<file path="src/rtl/booth_seq_ctrl_if.sv">
// Handshake/data bundle for booth_seq_ctrl.
//   start : request a multiply (requester -> multiplier)
//   a, m  : signed multiplier / multiplicand, N bits two's complement
//   busy  : operation in progress (multiplier -> requester)
//   done  : one-cycle pulse when p is updated
//   p     : 2N-bit signed product, held until the next done
// All vectors are plain logic; the multiplier treats them as two's complement.
interface booth_seq_ctrl_if #(
  parameter int unsigned N = 4
) ();
  logic           start;
  logic [N-1:0]   a;
  logic [N-1:0]   m;
  logic           busy;
  logic           done;
  logic [2*N-1:0] p;

  modport master (
    output start, a, m,
    input  busy, done, p
  );

  modport slave (
    input  start, a, m,
    output busy, done, p
  );
endinterface

</file>
<file path="src/rtl/booth_seq_ctrl.sv">
// Sequential radix-2 Booth multiplier. One recode/add/shift step per clock reuses a single
// N+1-bit adder for all N iterations.
// Ports:
//   clk : rising-edge clock
//   rst : synchronous, active-high reset (aborts any operation, clears p)
//   bus : booth_seq_ctrl_if slave modport (start/a/m in, busy/done/p out)
// Timing: start accepted at edge t in IDLE; RUN for N cycles, DONE for one cycle; p and done
// are registered on the edge leaving DONE, so done is visible in the cycle after edge t+N+1,
// which is also an IDLE cycle able to accept the next start.
module booth_seq_ctrl #(
  parameter int unsigned N = 4
) (
  input  logic            clk,
  input  logic            rst,
  booth_seq_ctrl_if.slave bus
);

  localparam int unsigned CntW = $clog2(N + 1);

  typedef enum logic [1:0] {StIdle, StRun, StDone} state_e;

  state_e          state_q, state_d;
  logic [N:0]      acc_q, acc_d;   // extra bit keeps -mreg exact for mreg = -2^(N-1)
  logic [N-1:0]    q_q, q_d;
  logic            q0_q, q0_d;
  logic [N-1:0]    mreg_q, mreg_d;
  logic [CntW-1:0] cnt_q, cnt_d;
  logic [2*N-1:0]  p_q, p_d;
  logic            done_q, done_d;

  logic [N:0]      addend;
  logic [N:0]      sum;

  always_comb begin
    state_d = state_q;
    acc_d   = acc_q;
    q_d     = q_q;
    q0_d    = q0_q;
    mreg_d  = mreg_q;
    cnt_d   = cnt_q;
    p_d     = p_q;
    done_d  = 1'b0;
    addend  = {mreg_q[N-1], mreg_q};
    sum     = acc_q;

    unique case (state_q)
      StIdle: begin
        if (bus.start) begin
          q_d     = bus.a;
          mreg_d  = bus.m;
          acc_d   = '0;
          q0_d    = 1'b0;
          cnt_d   = '0;
          state_d = StRun;
        end
      end
      StRun: begin
        case ({q_q[0], q0_q})
          2'b10:   sum = acc_q - addend;
          2'b01:   sum = acc_q + addend;
          default: sum = acc_q;
        endcase
        // Arithmetic shift right of {acc, q, q0}; acc MSB is replicated.
        acc_d = {sum[N], sum[N:1]};
        q_d   = {sum[0], q_q[N-1:1]};
        q0_d  = q_q[0];
        cnt_d = cnt_q + CntW'(1);
        if (cnt_q == CntW'(N - 1)) begin
          state_d = StDone;
        end
      end
      StDone: begin
        // acc[N] is only a sign copy of acc[N-1] by now.
        p_d     = {acc_q[N-1:0], q_q};
        done_d  = 1'b1;
        state_d = StIdle;
      end
      default: state_d = StIdle;
    endcase
  end

  always_ff @(posedge clk) begin
    if (rst) begin
      state_q <= StIdle;
      acc_q   <= '0;
      q_q     <= '0;
      q0_q    <= 1'b0;
      mreg_q  <= '0;
      cnt_q   <= '0;
      p_q     <= '0;
      done_q  <= 1'b0;
    end else begin
      state_q <= state_d;
      acc_q   <= acc_d;
      q_q     <= q_d;
      q0_q    <= q0_d;
      mreg_q  <= mreg_d;
      cnt_q   <= cnt_d;
      p_q     <= p_d;
      done_q  <= done_d;
    end
  end

  assign bus.busy = (state_q != StIdle);
  assign bus.done = done_q;
  assign bus.p    = p_q;

endmodule

</file>
<file path="src/flat_wrapper.sv">
// flat-port wrapper written by rule: the top's interface ports become plain ports
module booth_seq_ctrl_flat 
#(
  parameter int unsigned N = 4
)
  (clk, rst, bus_start, bus_a, bus_m, bus_busy, bus_done, bus_p);
  booth_seq_ctrl_if #(.N(N)) bus_i ();
  input  logic clk;
  input  logic rst;
  input wire logic [$bits(bus_i.start)-1:0] bus_start;
  input wire logic [$bits(bus_i.a)-1:0] bus_a;
  input wire logic [$bits(bus_i.m)-1:0] bus_m;
  output wire logic [$bits(bus_i.busy)-1:0] bus_busy;
  output wire logic [$bits(bus_i.done)-1:0] bus_done;
  output wire logic [$bits(bus_i.p)-1:0] bus_p;
  assign bus_i.start = bus_start;
  assign bus_i.a = bus_a;
  assign bus_i.m = bus_m;
  assign bus_busy = bus_i.busy;
  assign bus_done = bus_i.done;
  assign bus_p = bus_i.p;
  booth_seq_ctrl #(.N(N)) u_core (.clk(clk), .rst(rst), .bus(bus_i));
endmodule
</file>
<file path="config.mk">
export PLATFORM = asap7
export DESIGN_NAME = booth_seq_ctrl_flat
export DESIGN_NICKNAME = d
export VERILOG_FILES = /design/src/rtl/booth_seq_ctrl_if.sv /design/src/rtl/booth_seq_ctrl.sv /design/src/flat_wrapper.sv
export SDC_FILE = /design/constraint.sdc
export NUM_CORES = 1
export LEC_CHECK = 0
export BUFFER_PORTS_ARGS = -buffer_cell BUFx2_ASAP7_75t_R
export CAP_MARGIN = 10
export CORE_ASPECT_RATIO = 0.8
export CORE_MARGIN = 0.5
export CORE_UTILIZATION = 62
export CORNER = TC
export CTS_CLUSTER_DIAMETER = 25
export DETAILED_ROUTE_END_ITERATION = 10
export GPL_TIMING_DRIVEN = 0
export HOLD_SLACK_MARGIN = 12.0
export PLACE_DENSITY = 0.86
export SYNTH_ARGS = -nofsm -noshare
export SYNTH_HDL_FRONTEND = slang
export SYNTH_SLANG_ARGS = --single-unit
</file>
<file path="constraint.sdc">
# times in ps, capacitances in fF
create_clock -name clk -period 620 [get_ports clk]
set_input_delay 62 -clock clk [delete_from_list [all_inputs] [get_ports clk]]
set_output_delay 62 -clock clk [all_outputs]
set_load 1 [all_outputs]
</file>
# Word-level counts from Yosys, hierarchy flattened
# Cells that the tools add are included.
[totals]
regBits = 28
input_bits = 11
out_inout_bits = 10
elab_cells = 37
[op_classes]
add_sub_neg = 3
n_eq_ne = 7
n_mux = 13
n_reduce_logical = 6
[ops]
columns = ["cell", "n"]
rows = [
  ["$pmux 5 s2", 2],
  ["$pmux 4 s2", 1],
  ["$pmux 3 s2", 1],
  ["$reduce_and 2->1", 3],
  ["$add 5x5->5", 1],
  ["$mux 5", 1],
  ["$sub 5x5->5", 1],
  ["$eq 2x1->1 const B", 2],
  ["$eq 2x2->1 const B", 2],
  ["$mux 2", 2],
  ["$mux 4", 1],
  ["$pmux 2 s2", 1],
  ["$reduce_bool 2->1", 2],
  ["$add 3x1->3 const B", 1],
  ["$eq 3x2->1 const B", 1],
  ["$mux 3", 1],
  ["$logic_not 2->1", 1],
  ["$mux 1", 2],
  ["$ne 2x1->1 const B", 1],
  ["$ne 2x2->1 const B", 1],
  ["$pmux 1 s2", 1],
]

# Depth between registers and ports, before layout
# Gate-level depths: netlist of run 1.
[depth]
ltp_word = 3
depth_mapped = 10
depth_no_buf = 10

# Least setup slack after synthesis of run 1
# No wires, ideal clock.
[synth_timing]
kind = "reg-to-reg"
start = "register u_core.q0_q"
end = "register u_core.acc_q[2]"
setup_time_ps = 17.5
t_arrival_ps = 332.0
required_ps = 602.5
path_slack_ps = 270.5
stages_incl_launch_ff = 11
n_path_buf = 0
synth_period_minus_slack_ps = 349.5
cell_sequence = "DFFHQNx1 > INVx4 > AO21x1 > XNOR2x2 > FAx1 > FAx1 > XNOR2x2 > XNOR2x1 > OA22x2 > AND3x1 > OR3x1"
[synth_via]
elab_chain_len = 3
word_cells_on_any_way = 4
cone_classes = "eq/ne (2); mux (2)"
[synth_lines]
columns = ["item", "line", "text"]
rows = [
  ["start: declaration", "booth_seq_ctrl.sv:25", "logic q0_q, q0_d;"],
  ["start signal: assignment", "booth_seq_ctrl.sv:96", "q0_q <= q0_d;"],
  ["$eq 2x1->1 / $eq 2x2->1 (equally long branches)", "booth_seq_ctrl.sv:58", "case ({q_q[0], q0_q})"],
  ["$pmux 5 s2 *", "booth_seq_ctrl.sv:58", ""],
  ["$pmux 5 s2 *", "booth_seq_ctrl.sv:46", "unique case (state_q)"],
  ["end signal: assignment", "booth_seq_ctrl.sv:85", "acc_q <= '0;"],
  ["end signal: assignment", "booth_seq_ctrl.sv:94", "acc_q <= acc_d;"],
  ["end: declaration", "booth_seq_ctrl.sv:23", "logic [N:0] acc_q, acc_d;"],
]
# Every way passes the cells marked *; elsewhere a longest branch is shown, timed or not.
# A chain may end at the register's enable or synchronous reset.

# Worst setup path after layout of run 1
# Ends and elaborated chain as after synthesis.

==> flow_summary.yaml, run 1 <==
synthesis:
  async_flop_share_pct: 0
  synth_seq_area_share_pct: 37.0
  synth_seq_cells: 27
  avgSynthCellArea_um2: 0.131
  synthesis.nets: 175
  synthDistinctLibCells: 37
  synth_top_flop_cell: "DFFHQNx1"
  syn_inst: 162
  ys_warn_count: 1
  synth_area_um2: 21.3
timing:
  drv_slew: 0
  rsz0062_at_grt: "false"
  skew_ps: 6.05
  slew_headroom_pct: 71.9
  fin_crit_ps: 369
  post-route-period-util_pct: 59.5
  setup_tns_ps: 0
  final_hold_viol_count: 0
  tightest_slew_ps: 90.0
  setup_violations: 0
  fmax_mhz: 2710
setup_path:
  startpoint_type: "flop"
  crit_arrival_ps: 416
  required_ps: 667
  crit_type: "reg2reg"
  worstPathMaxFanout: 5
  end_kind: "flop"
power:
  p_leak_nw: 22.1
  powerDensity_mw_per_mm2: 4810
  ir_worst_vdd_mv: 1.63
  finalPower_mw: 0.118
route:
  wl_m4_um: 32
  drt_iter0_markers: 48
  firstDrtPassIters: 3
  top_layer: "M5"
  ant_nets: 0
  finalWirelength_um: 348
  drc: 0
  routed_via_density: 6.66
  wl_m3_um: 182
  vias: 1492
  post_drt_wl_per_cell_um: 1.55
  drt-m2-wl_um: 131
global_routing:
  grt_max_degree: 17
  grt_pass1_vias: 1475
  grt_pass1_wl_um: 603
  globalRouteTotalUtil_pct: 10.1
  grt_overflow: 0
clock_tree:
  cts.sinks: 27
  path_clk_slew_ps: 48
  htree_levels: 1
  numCtsBuffers: 3
  cts_tree: "built"
  holdBufCountCts: 0
  clk_latency_ps: 54
  cts_root_buf: "BUFx2"
  clock_path_buffers: 2
  post_cts_resized: 0
  cts_setup_buffers: 0
finish:
  drive_gt1_share_pct: 39.8
  n_antenna_cell: 0
  nets: 200
  fillers: 158
  areaGrowthSynthToFinish_pct: 15.2
  ff_latch_area_um2: 7.87
  multi_input_area_um2: 11.5
  final_cells: 224
place:
  gp_congestion: 0.487
  dp_hpwl_um: 273
  io_buffers: 20
  placed_cells: 220
die:
  coreArea_um2: 33.2
  dieArea_um2: 47.1
  die_h_um: 6.24
  placementRows: 19
  fp.dieW_um: 7.55
  io_pins: 21
  initial_core_util_pct: 63.9
status:
  status: "finished clean"
run:
  maxCapViolCount: 0
hold_path:
  hold_path.class: "in2reg"
## layer usage
layer	global-route usage (%)	up-vias
M5	0.923	0
M7	0	-
M1	-	592
M6	0	0
M4	2.91	10
M3	22.7	87
M2	22.4	803
## flip-flops by register name, summed over array words and instances (netlist names)
signal           flops
u_core.q_q           4
u_core.q0_q          1
u_core.state_q       2
u_core.cnt_q         3
u_core.acc_q         4
u_core.mreg_q        4
u_core.bus.done      1
u_core.bus.p         8
## stage by stage
stage / setup slack [ps] / instance area (µm²) / utilization, % / hold WS (ps)
final: 251 / 24.5 / 73.6 / 32.8
after global routing: 239 / 24.5 / 73.6 / 30.5
after CTS: 251 / 24.5 / 73.6 / 33.0
after detailed placement: 255 / 23.8 / 71.7 / 65.0
after global placement: 257 / 23.8 / 71.7 / 63.0
after floorplan: 271 / 21.3 / - / 61.2
## worst max-delay path, stage by stage (launching register included)
cell	delay [ps]
DFFHQNx1	87
INVx4	19
AO21x1	22
XNOR2x2	38
FAx1	36
FAx1	33
XNOR2x2	39
XNOR2x1	22
OA22x2	26
AND3x1	26
OR3x1	16
## cells in the mapped netlist, types with 4 or more instances
cell type / n / area, µm²
INVx1: 21 / 0.919
NOR2x1: 8 / 0.700
OA211x2: 16 / 1.87
DFFHQNx1: 27 / 7.87
AND3x1: 4 / 0.350
NAND2x1: 15 / 1.31
AO21x1: 9 / 0.787
AND2x2: 7 / 0.612
OR3x1: 9 / 0.787
## where the power goes
group          internal, mW  total [mW]  switching [mW]
combinational        0.0120      0.0241          0.0120
clock                0.0210      0.0375          0.0165
sequential           0.0537      0.0562         0.00249
## cell families (layout without fill, tap and decap cells)
logic type      after synthesis  count (layout)  synth area share, %
compound gates               44              44                 24.1
xor+xnor                      6               6                 4.66
flops                        27              27                 37.0
fa+ha+maj                     4               4                 3.22
simple gates                 50              50                 21.9
buf+inv                      31              55                 9.05
## layout make-up
cell class                 instances  share of cell area (%)
buffer                             7                    3.04
clock buffer                       4                    2.68
inverter                          24                    4.82
multi-input combinational        104                    46.8
sequential                        27                    32.2
tap                               38                    4.53
timing repair buffer              20                    5.96
## worst paths after layout
check | start | depth (start not counted) | end | slack [ps]
min reg2reg | u_core.q_q[2]$_SDFFE_PP0P_ | 1 | u_core.q_q[2]$_SDFFE_PP0P_ | 64
min | bus_m[3] | 2 | u_core.mreg_q[3]$_SDFFE_PP0P_ | 33
max reg2reg | u_core.q0_q$_SDFFE_PP0P_ | 10 | u_core.acc_q[2]$_SDFFE_PP0P_ | 251
max | u_core.q0_q$_SDFFE_PP0P_ | 10 | u_core.acc_q[2]$_SDFFE_PP0P_ | 251
## placed cells by master, fill, tap and decap left out
cell / instances
AND2x2: 7
AND2x4: 1
AND3x1: 4
AND3x4: 1
AND4x1: 1
AND4x2: 1
AO21x1: 9
AO21x2: 1
AO22x1: 1
AO32x1: 3
AOI211x1: 3
AOI21x1: 3
BUFx2: 26
BUFx24: 1
BUFx3: 1
BUFx6f: 3
DFFHQNx1: 27
FAx1: 2
INVx1: 21
INVx2: 1
INVx4: 1
INVx6: 1
MAJx2: 1
MAJx3: 1
NAND2x1: 15
NAND2x2: 1
NOR2x1: 8
OA211x2: 16
OA21x2: 3
OA22x2: 2
OAI21x1: 1
OAI22x1: 2
OR2x2: 1
OR3x1: 9
OR4x1: 1
XNOR2x1: 2
XNOR2x2: 3
XOR2x2: 1
Power figures use the tool's default switching activity.
==> run 2: changes to the inputs <==
--- a/config.mk
+++ b/config.mk
@@ -5,17 +5,18 @@
 export SDC_FILE = /design/constraint.sdc
 export NUM_CORES = 1
 export LEC_CHECK = 0
+export ABC_AREA = 1
 export BUFFER_PORTS_ARGS = -buffer_cell BUFx2_ASAP7_75t_R
 export CAP_MARGIN = 10
 export CORE_ASPECT_RATIO = 0.8
 export CORE_MARGIN = 0.5
-export CORE_UTILIZATION = 62
+export CORE_UTILIZATION = 57
 export CORNER = TC
 export CTS_CLUSTER_DIAMETER = 25
 export DETAILED_ROUTE_END_ITERATION = 10
 export GPL_TIMING_DRIVEN = 0
 export HOLD_SLACK_MARGIN = 12.0
-export PLACE_DENSITY = 0.86
+export PLACE_DENSITY = 0.8
 export SYNTH_ARGS = -nofsm -noshare
 export SYNTH_HDL_FRONTEND = slang
 export SYNTH_SLANG_ARGS = --single-unit
==> constraint.sdc (replaced) <==
# times in ps, capacitances in fF
create_clock -name clk -period 376 [get_ports clk]
set_input_delay 37.6 -clock clk [delete_from_list [all_inputs] [get_ports clk]]
set_output_delay 37.6 -clock clk [all_outputs]
set_load 1 [all_outputs]
==> flow_summary.yaml, run 2 <==
synthesis:
  ys_warn_count: 1
  synth-xor-area-share_pct: 3.00
  synth_area_um2: 21.4
  synth_common_cells: "INVx1 (35), DFFHQNx1 (27), NAND2x1 (24)"
  synth_comb_area_leader: "compound AO/OA/AOI/OAI gates"
  synthDistinctLibCells: 25
  synthSimpleGateAreaFrac_pct: 23.1
  synth_seq_cells: 27
  synth_top_flop_cell: "DFFHQNx1"
  async_flop_share_pct: 0
  synth_area_leaders: "DFFHQNx1 (37%), NAND2x1 (9.8%), OA211x2 (8.2%)"
  synth.most_common_cell: "INVx1"
  synthesis.nets: 190
  yosysTopAreaCell: "DFFHQNx1"
  synthAdderAreaFrac_pct: 2.52
  avgSynthCellArea_um2: 0.121
  synth_seq_area_share_pct: 36.8
  synth_top_area_share_pct: 36.8
  synth_compound_area_share_pct: 23.6
  syn_inst: 177
clock_tree:
  holdBufCountCts: 1
  htree_levels: 1
  cts.sinks: 27
  path_clk_slew_ps: 45
  numCtsBuffers: 3
  clock_path_buffers: 2
  cts_tree: "built"
  cts_root_buf: "BUFx2"
  post_cts_resized: 0
  cts_setup_buffers: 0
  clk_latency_ps: 51
place:
  pre_cts_ws_ps: 38.4
  io_buffers: 19
  dp_hpwl_um: 248
  gp_congestion: 0.473
  placed_cell_area_um2: 24.0
route:
  firstDrtPassIters: 2
  finalWirelength_um: 301
  ant_nets: 0
  routed_via_density: 5.90
  drt_iter0_markers: 21
  vias: 1427
  post_drt_wl_per_cell_um: 1.24
  drc: 0
global_routing:
  grt_overflow: 0
  use_m4_pct: 1.61
  grt_pass1_wl_um: 538
  grt_max_degree: 15
  grt_pass1_vias: 1330
  grtUsagem3_pct: 16.8
  grt_use_m2_pct: 20.2
  grt-busiest-layer: "M2"
  globalRouteTotalUtil_pct: 8.25
setup_path:
  r2r_end: "u_core.acc_q[2]$_SDFFE_PP0P_"
  worstRegToRegCells: 12
  worstPathMaxFanout: 5
  critPathSlowestCell: "DFFHQNx1"
  cp_num_buf_inv: 2
  startpoint_type: "flop"
  crit_cells: 12
  end_kind: "flop"
  path_delay_family: "flip-flops"
  cp_cell_sequence: "INVx3 > NAND2x2 > NAND2x1 > XOR2x2 > FAx1 > FAx1 > INVx1 > NAND3x1 > AOI21x1 > AOI21x1 > NAND2x1 > AOI21x1"
  crit_end: "u_core.acc_q[2]$_SDFFE_PP0P_"
  ff2ff_setup_slack_ps: 35
  required_ps: 414
  crit_arrival_ps: 379
  crit_type: "reg2reg"
  cpPeakStageDelay_ps: 75
  reg2reg_from: "u_core.q0_q$_SDFFE_PP0P_"
  startpoint: "u_core.q0_q$_SDFFE_PP0P_"
  crit_top_cell: "AOI21x1"
finish:
  final_common_cell: "INVx1"
  fin_area_um2: 24.4
  final_util_pct: 66.4
  nets: 216
  largest_register_ffs: 8
  drive_gt1_share_pct: 36.6
  final_cell_mix: "INVx1 (35), BUFx2 (30), DFFHQNx1 (27), NAND2x1 (24), OA211x2 (15)"
  n_antenna_cell: 0
  areaGrowthSynthToFinish_pct: 14.0
timing:
  rsz0062_at_grt: "false"
  fmax_mhz: 2930
  setup_violations: 0
  setup_tns_ps: 0
  worst_slack_ps: 35.1
  skew_ps: 4.57
  fin_crit_ps: 341
  final_hold_viol_count: 0
  tightest_slew_ps: 73.4
  drv_slew: 0
  post-route-period-util_pct: 90.7
  slew_headroom_pct: 77.1
status:
  status: "finished clean"
hold_path:
  hold_path.class: "in2reg"
  min_from: "bus_a[3]"
die:
  fp.dieW_um: 7.85
  io_pins: 21
  placementRows: 20
  dieArea_um2: 50.9
  die_h_um: 6.48
  coreArea_um2: 36.7
  initial_core_util_pct: 58.3
run:
  maxCapViolCount: 0
power:
  p_leak_nw: 21.2
  ir_worst_vdd_mv: 2.13
  powerDensity_mw_per_mm2: 6780
## run 2: changes by cell type in the layout (fill, tap and decap cells not counted), moves of 3 or more
cell	before	now
INVx1	21	35
NAND2x1	15	24
OR3x1	9	2
OAI21x1	1	7
AOI21x1	3	7
BUFx2	26	30
OA21x2	3	7
AOI211x1	3	0
NAND3x1	0	3
## run 2: area by class of cell
class	instances	area (µm²)
fill	205	12.3
multi-input combinational	105	11.2
sequential	27	7.87
inverter	39	1.84
timing repair buffer	21	1.53
tap	40	1.17
buffer	6	0.510
clock buffer	4	0.292
## run 2: routing by layer
metal,up-vias,share of wire (%),wire [µm]
M7,-,0,0
M2,754,43,128
M1,607,-,-
M4,9,6.3,19
M3,57,50,149
M5,0,1.3,4
M6,0,0,0
## run 2: power by group
group / leakage (nW) / switching (mW) / total [mW] / internal (mW)
clock network: 0.273 / 0.0248 / 0.0357 / 0.0109
logic: 14.9 / 0.0201 / 0.0376 / 0.0175
registers: 5.99 / 0.00376 / 0.0921 / 0.0883
total: 21.2 / 0.0487 / 0.165 / 0.117
## run 2: worst min-delay path by stage
stage / to / slack, ps / cells past startpoint
finish: u_core.q_q[3]$_SDFFE_PP0P_ / 17 / 4
global route: u_core.q_q[3]$_SDFFE_PP0P_ / 15 / 4
CTS: u_core.acc_q[3]$_SDFFE_PP0P_ / 13 / 3
detailed placement: u_core.q_q[3]$_SDFFE_PP0P_ / 60 / 2
global placement: u_core.acc_q[3]$_SDFFE_PP0P_ / 60 / 2
floorplan: u_core.acc_q[2]$_SDFFE_PP0P_ / 57 / 2
## run 2: kinds of logic (layout without fill, tap and decap cells)
kind of cell    count (synthesis)  after routing
fa+ha+maj                       3              3
compound gates                 46             46
flops                          27             27
xor+xnor                        4              4
buf+inv                        45             70
simple gates                   52             52
## run 2: through the flow
stage,hold slack (ps),power [mW],cells
2_1_floorplan,57.4,0.128,177
3_3_place_gp,60.0,0.132,236
3_5_place_dp,60.1,0.133,236
4_1_cts,13.3,0.165,241
5_1_grt,15.3,0.170,242
6_report,16.7,0.165,242
## run 2: worst reg2reg max path: cells and delay by family, from the launching register on
family | cells | stage delay, ps
AO/OA/AOI/OAI | 3 | 41
XOR/XNOR | 1 | 37
adder cells (fa/ha/maj) | 2 | 68
buffers and inverters | 2 | 35
flip-flops | 1 | 75
AND/OR/NAND/NOR | 4 | 72
